--- config.mk ---
export PLATFORM = asap7
export DESIGN_NAME = camera_frame_capture
export DESIGN_NICKNAME = d
export VERILOG_FILES = /design/src/rtl/camera_frame_capture_pkg.sv /design/src/rtl/camera_frame_capture_edge_sync.sv /design/src/rtl/camera_frame_capture.sv
export SDC_FILE = /design/constraint.sdc
export NUM_CORES = 1
export LEC_CHECK = 0
export BUFFER_PORTS_ARGS = -buffer_cell BUFx2_ASAP7_75t_R
export CORE_MARGIN = 1
export CORE_UTILIZATION = 45
export CORNER = WC
export DETAILED_ROUTE_END_ITERATION = 12
export PLACE_DENSITY_LB_ADDON = 0.3
export SYNTH_ARGS = -nofsm -noshare
export SYNTH_HDL_FRONTEND = slang
export SYNTH_HIERARCHICAL = 1
export SYNTH_MINIMUM_KEEP_SIZE = 0
export SYNTH_SLANG_ARGS = --single-unit
--- constraint.sdc ---
# times in ps, capacitances in fF
create_clock -name clk -period 650 [get_ports clk]
set_clock_uncertainty 20 [all_clocks]
set_input_delay 97.5 -clock clk [delete_from_list [all_inputs] [get_ports clk]]
set_output_delay 97.5 -clock clk [all_outputs]
set_load 0.5 [all_outputs]
--- src/rtl/camera_frame_capture_pkg.sv ---
// Shared types and default geometry for the camera frame capture path.
package cam_pkg;
    localparam int H_PIXELS     = 320;
    localparam int V_LINES      = 240;
    localparam int FRAME_BYTES  = H_PIXELS * V_LINES / 8;
    localparam int SPRAM_ADDR_W = 17;

    typedef enum logic [1:0] {
        IDLE    = 2'd0,
        WAIT_VS = 2'd1,
        CAPTURE = 2'd2,
        READY   = 2'd3
    } cap_state_t;
endpackage

--- src/rtl/camera_frame_capture_edge_sync.sv ---
// Two-flop synchronizer for an asynchronous camera line, plus one history flop
// that turns the synchronized level into single-cycle rise/fall strobes.
module edge_sync (
    input  logic clk,
    input  logic reset,
    input  logic async_in,
    output logic level,
    output logic rise,
    output logic fall
);
    logic sync1_q;
    logic sync2_q;
    logic prev_q;

    always_ff @(posedge clk) begin
        if (reset) begin
            sync1_q <= 1'b0;
            sync2_q <= 1'b0;
            prev_q  <= 1'b0;
        end else begin
            sync1_q <= async_in;
            sync2_q <= sync1_q;
            prev_q  <= sync2_q;
        end
    end

    assign level = sync2_q;
    assign rise  = sync2_q & ~prev_q;
    assign fall  = ~sync2_q & prev_q;
endmodule

--- src/rtl/camera_frame_capture.sv ---
// Captures one thresholded, 8-pixels-per-byte luma frame from a parallel camera into SPRAM.
// Define CAM_INVERT_EN to make dark pixels read as 1.
module camera_frame_capture #(
    parameter int          H_PIXELS  = cam_pkg::H_PIXELS,
    parameter int          V_LINES   = cam_pkg::V_LINES,
    parameter logic [7:0]  THRESHOLD = 8'd128
) (
    input  logic                             clk,
    input  logic                             reset,
    input  logic                             cam_pclk,
    input  logic                             cam_vsync,
    input  logic                             cam_href,
    input  logic [7:0]                       cam_data,
    output logic [cam_pkg::SPRAM_ADDR_W-1:0] spram_wr_addr,
    output logic [7:0]                       spram_wr_data,
    output logic                             spram_wr_en,
    output logic                             buffer_ready,
    input  logic                             frame_read_complete,
    output logic                             frame_error,
    output logic [1:0]                       debug_state
);
    import cam_pkg::*;

    localparam int COL_W = $clog2(H_PIXELS + 1);
    localparam int ROW_W = $clog2(V_LINES + 1);
    localparam logic [COL_W-1:0]        H_MAX     = COL_W'(H_PIXELS);
    localparam logic [ROW_W-1:0]        V_MAX     = ROW_W'(V_LINES);
    localparam logic [SPRAM_ADDR_W-1:0] FRAME_CNT = SPRAM_ADDR_W'(H_PIXELS * V_LINES / 8);

    logic pclk_level, pclk_rise, pclk_fall;
    logic vs_level, vs_rise, vs_fall;
    logic href_level, href_rise, href_fall;

    edge_sync u_pclk_sync (.clk(clk), .reset(reset), .async_in(cam_pclk),
                           .level(pclk_level), .rise(pclk_rise), .fall(pclk_fall));
    edge_sync u_vs_sync   (.clk(clk), .reset(reset), .async_in(cam_vsync),
                           .level(vs_level), .rise(vs_rise), .fall(vs_fall));
    edge_sync u_href_sync (.clk(clk), .reset(reset), .async_in(cam_href),
                           .level(href_level), .rise(href_rise), .fall(href_fall));

    logic unused_sync;
    assign unused_sync = &{1'b0, pclk_level, pclk_fall, href_rise};

    // Data is delayed as deep as the PCLK path so a detected rise sees the byte
    // that was on the bus at that PCLK edge.
    logic [7:0] data_d1, data_d2, data_d3;

    always_ff @(posedge clk) begin
        if (reset) begin
            data_d1 <= '0;
            data_d2 <= '0;
            data_d3 <= '0;
        end else begin
            data_d1 <= cam_data;
            data_d2 <= data_d1;
            data_d3 <= data_d2;
        end
    end

    logic pix_bit;
`ifdef CAM_INVERT_EN
    assign pix_bit = (data_d3 < THRESHOLD);
`else
    assign pix_bit = (data_d3 >= THRESHOLD);
`endif

    cap_state_t                state_q, state_d;
    logic [COL_W-1:0]          col_q;
    logic [ROW_W-1:0]          row_q;
    logic                      phase_q;
    logic [7:0]                shift_q;
    logic [SPRAM_ADDR_W-1:0]   addr_q;
    logic                      pend_q;
    logic [SPRAM_ADDR_W-1:0]   addr_total;

    // A byte still waiting in the write stage counts toward the frame total.
    assign addr_total = addr_q + SPRAM_ADDR_W'(pend_q);

    always_ff @(posedge clk) begin
        if (reset) state_q <= IDLE;
        else       state_q <= state_d;
    end

    always_comb begin
        state_d = state_q;
        case (state_q)
            IDLE:    if (vs_level) state_d = WAIT_VS;
            WAIT_VS: if (vs_fall)  state_d = CAPTURE;
            CAPTURE: if (vs_rise)  state_d = (addr_total == FRAME_CNT) ? READY : IDLE;
            READY:   if (frame_read_complete) state_d = IDLE;
            default: state_d = IDLE;
        endcase
    end

    assign buffer_ready = (state_q == READY);
    assign debug_state  = state_q;

    always_ff @(posedge clk) begin
        if (reset) begin
            col_q         <= '0;
            row_q         <= '0;
            phase_q       <= 1'b0;
            shift_q       <= '0;
            addr_q        <= '0;
            pend_q        <= 1'b0;
            spram_wr_addr <= '0;
            spram_wr_data <= '0;
            spram_wr_en   <= 1'b0;
            frame_error   <= 1'b0;
        end else begin
            spram_wr_en <= 1'b0;
            frame_error <= 1'b0;

            if (pend_q) begin
                spram_wr_en   <= 1'b1;
                spram_wr_data <= shift_q;
                spram_wr_addr <= addr_q;
                addr_q        <= addr_q + 1'b1;
                pend_q        <= 1'b0;
            end

            if (state_q == WAIT_VS && vs_fall) begin
                col_q   <= '0;
                row_q   <= '0;
                phase_q <= 1'b0;
                shift_q <= '0;
                addr_q  <= '0;
                pend_q  <= 1'b0;
            end else if (state_q == CAPTURE) begin
                if (vs_rise) begin
                    // Frame boundary takes priority; a coincident pixel is dropped.
                    frame_error <= (addr_total != FRAME_CNT);
                end else begin
                    if (pclk_rise && href_level) begin
                        phase_q <= ~phase_q;
                        if (!phase_q && col_q < H_MAX && row_q < V_MAX) begin
                            shift_q <= {shift_q[6:0], pix_bit};
                            col_q   <= col_q + 1'b1;
                            if (col_q[2:0] == 3'd7) pend_q <= 1'b1;
                        end
                    end
                    if (href_fall) begin
                        phase_q <= 1'b0;
                        if (col_q != '0) begin
                            col_q <= '0;
                            if (row_q < V_MAX) row_q <= row_q + 1'b1;
                        end
                    end
                end
            end
        end
    end
endmodule
## Word-level counts from Yosys, hierarchy flattened

Index checks and enable logic that the tools add are counted.

| cells by class | value |
|---|---|
| magnitude comparators | 3 |
| reduce and logical (&&, ||, !) cells | 16 |
| mux-type cells | 14 |
| add/sub/neg operators | 4 |
| bitwise logic cells | 13 |
| equality and inequality tests | 10 |

Operators with widths:

| cell | count |
|---|---|
| $mux W9 | 4 |
| $add A17 B1 Y17 | 1 |
| $add A17 B1 Y17 const B | 1 |
| $eq A17 B14 Y1 const B | 1 |
| $ne A17 B14 Y1 const B | 1 |
| $mux W2 | 5 |
| $add A9 B1 Y9 const B | 1 |
| $lt A9 B9 Y1 const B | 1 |
| $not A1 Y1 | 9 |
| $reduce_bool A9 Y1 | 1 |
| $add A8 B1 Y8 const B | 1 |
| $ge A8 B8 Y1 const B | 1 |
| $lt A8 B8 Y1 const B | 1 |
| $pmux W2 S4 | 1 |
| $reduce_and A4 Y1 | 2 |
| $ne A2 B1 Y1 const B | 3 |
| $reduce_or A6 Y1 | 1 |
| $reduce_and A5 Y1 | 1 |
| $and A1 B1 Y1 | 4 |
| $eq A2 B2 Y1 const B | 2 |
| $logic_and A1 B1 Y1 | 4 |
| $mux W1 | 4 |
| $reduce_or A4 Y1 | 1 |
| $eq A3 B3 Y1 const B | 1 |
| 8 further kinds | 8 |

| storage, ports and cells | value |
|---|---|
| word-level logic and storage cells | 83 |
| input port bits | 14 |
| register bits | 106 |
| output and inout bits | 30 |

## Longest topological paths before layout

| logic depth | value |
|---|---|
| depth after elaboration | 7 |
| depth in mapped cells | 10 |
| mapped depth without buffers | 8 |

## Modules after synthesis

The synthesis kept the hierarchy.

By module, submodules not included:

| module | sequential area each (µm²) | times used | cells each | area each (µm²) |
|---|---|---|---|---|
| camera_frame_capture | 22.162 | 1 | 397 | 51.249 |
| edge_sync | 0.875 | 3 | 10 | 1.575 |

## Least setup slack after synthesis

OpenSTA, ideal clock, no wires.

| timing | value |
|---|---|
| kind | register to register |
| from | reg addr_q[1] |
| to | reg state_q[1] (netlist: debug_state[1]) |
| path buffers | 1 |
| path slack | 126.2 ps |
| arrival time | 473.9 ps |
| cell stages (with the launch flop) | 8 |
| clock period less this slack | 523.8 ps |
| library setup time | 29.9 ps |
| required time | 600.1 ps |
| cells stage by stage | DFFHQNx1 OR5x2 BUFx6f OR4x1 OA21x2 OR5x1 OA31x2 AOI221x1 |

| between the ends | value |
|---|---|
| longest elaborated chain between the ends | 5 |

RTL lines:

| what | line | RTL |
|---|---|---|
| start: declaration | camera_frame_capture.sv:72 | `logic [SPRAM_ADDR_W-1:0] addr_q;` |
| start signal: assignment | camera_frame_capture.sv:118 | `addr_q <= addr_q + 1'b1;` |
| $add A17 B1 Y17 | camera_frame_capture.sv:77 | `assign addr_total = addr_q + SPRAM_ADDR_W'(pend_q);` |
| $eq A17 B14 Y1 | camera_frame_capture.sv:89 | `CAPTURE: if (vs_rise) state_d = (addr_total == FRAME_CNT) ? READY : IDLE;` |
| $mux W2 (2 in a row) | camera_frame_capture.sv:89 |  |
| $pmux W2 S4 | camera_frame_capture.sv:86 | `case (state_q)` |
| end signal: assignment | camera_frame_capture.sv:81 | `else state_q <= state_d;` |
| end: declaration | camera_frame_capture.sv:67 | `cap_state_t state_q, state_d;` |

No other way between the ends. The select of a mux whose other input is x is not followed.
A chain may end at the register's enable or synchronous reset.

## Final worst setup path

Same ends and word-level chain as after synthesis.

==> run metrics <==
outcome=completed; post-detailed-route count of antenna-violating nets=0; CTS Root Cell=BUFx4; cell count after synthesis=425; fin nets=441; GRT Total Usage=5.66%; WL per Instance=1.50 um; unrepaired setup endpoints after global routing=no; peak supply drop=2.20 mV; DRC viols=0; Mapped Nets=439; Ports=44; crit path DAT=608 ps; Synth Cell Area=55.7 sq um; LEAKAGE=808 nW; first-pass GRT wire length=1310 um; Starting Density=46.6%; Reg area=24.8 sq um; RR Endpoint=debug_state[1]; drt first pass iters=3; via count=3178; hold worst-path end=data_d1[7]; HP Class=input port to flop; PortBufs=36; hold_buf cts=0; crit path kind=flop to flop; mean post-synth cell area=0.131 sq um; post_cts resized=0; fin area=59.0 sq um; CTS buffer count=9; clk buf depth=2; Inserted Diodes=0; largest net degree at the start of global routing=32; core area=120 sq um; worst hold path depth=2; crit-path max FO=12; Clock transition at path regs=37 ps; gp weighted congestion=0.498; HP Start=cam_data[7]; layout cell share with drive strength beyond 1=37.6%; max cap viols=0; CTS tree=built; CP startpoint kind=flop; Max-slew headroom=28.7%; CP required=698 ps; clk sink count=85; fin crit share=86.2%; # setup viols final=0; YS warnings=35; DP Wirelength=556 um; max frequency=1780 MHz; flop2flop setup slack=90 ps; worst flop-to-flop path startpoint=addr_q[1]; drt total wl=768 um; PD cells=3810 nW/um^2; die area=172 sq um; drt first-iter violations=71; Worst R2R Path Depth=6; Fill cells=586; endpoints failing hold=0; area of the multi-input gates=24.1 sq um; fin crit period=560 ps; H-tree levels=3; Setup Total Neg Slack=0 ps; dpl cell area=57.2 sq um; Final Max Slew Viols=0; vias in the first global route=2936; Rows=40; pre-CTS setup slack=93.5 ps; Die Ht=13.1 um; Worst-Margin Slew=228 ps; routed vias/inst=6.22; Worst Slack Setup Final=89.6 ps; worst-skew pair later-pin latency=92 ps; crit path capture type=flop; Area Growth Syn to Fin=6.05%; total setup buffers inserted after CTS=0; Die W=13.1 um; total congestion overflow=0
power by group:
group          internal, mW  switching, mW
Clock                0.0410         0.0394
Combinational       0.00806        0.00917
Sequential            0.124        0.00290
metal layers:
layer	wire (um)	up-vias	GRT usage, %
M5	22	0	1.91
M2	354	1694	13.6
M3	355	97	10.3
M1	-	1361	-
M4	35	26	1.99
M6	0	0	0
M7	0	-	0
critical path, cell delays in order, from the launching register on:
cell and delay, ps:
DFFHQNx1 112, OR5x2 127, OR4x2 91, OA21x2 43, OR5x1 71, OA31x2 46, AOI221x1 23
worst max-delay path by stage:
stage	startpoint	to	slack (ps)
CTS	addr_q[1]	debug_state[1]	88
detailed placement	addr_q[1]	debug_state[1]	94
finish	addr_q[1]	debug_state[1]	90
floorplan	addr_q[1]	debug_state[1]	126
global route	addr_q[1]	debug_state[1]	73
global placement	addr_q[2]	debug_state[1]	96
placed cells by master (no fill, tap or decap), types with 3 or more instances in the layout:
cell type / count
OR3x1: 17
AOI21x1: 4
BUFx2: 43
XOR2x2: 11
INVx5: 4
OR4x1: 9
BUFx4: 9
OA211x2: 35
OR4x2: 4
NOR2x1: 14
OAI21x1: 8
AND3x1: 21
AND4x1: 3
XNOR2x2: 6
DFFHQNx1: 84
NAND2x1: 46
OR2x2: 3
INVx2: 3
AND2x2: 21
OA21x2: 6
INVx1: 52
AO21x1: 3
registers in the layout, indices dropped and copies added (netlist names), 2 cells and up:
signal and flops:
shift_q 8, col_q 9, addr_q 17, spram_wr_data 8, row_q 8, debug_state 2, spram_wr_addr 17
area by class of cell:
class	instances	area share, %
Inverter	59	4.84
Clock inverter	2	0.247
Clock buffer	13	2.96
Timing Repair Buffer	42	5.19
Multi-Input combinational cell	230	40.8
Sequential cell	85	42.0
Tap cell	80	3.95
stage by stage:
stage | utilization (%) | hold slack [ps] | instances | power [mW]
finish | 49.4 | 10.6 | 511 | 0.225
global route | 49.4 | 1.94 | 511 | 0.232
CTS | 49.4 | 7.30 | 511 | 0.226
detailed placement | 47.8 | 53.0 | 496 | 0.150
global placement | 47.8 | 51.7 | 496 | 0.150
floorplan | - | 50.2 | 425 | 0.147
Power figures use the tool's default switching activity.
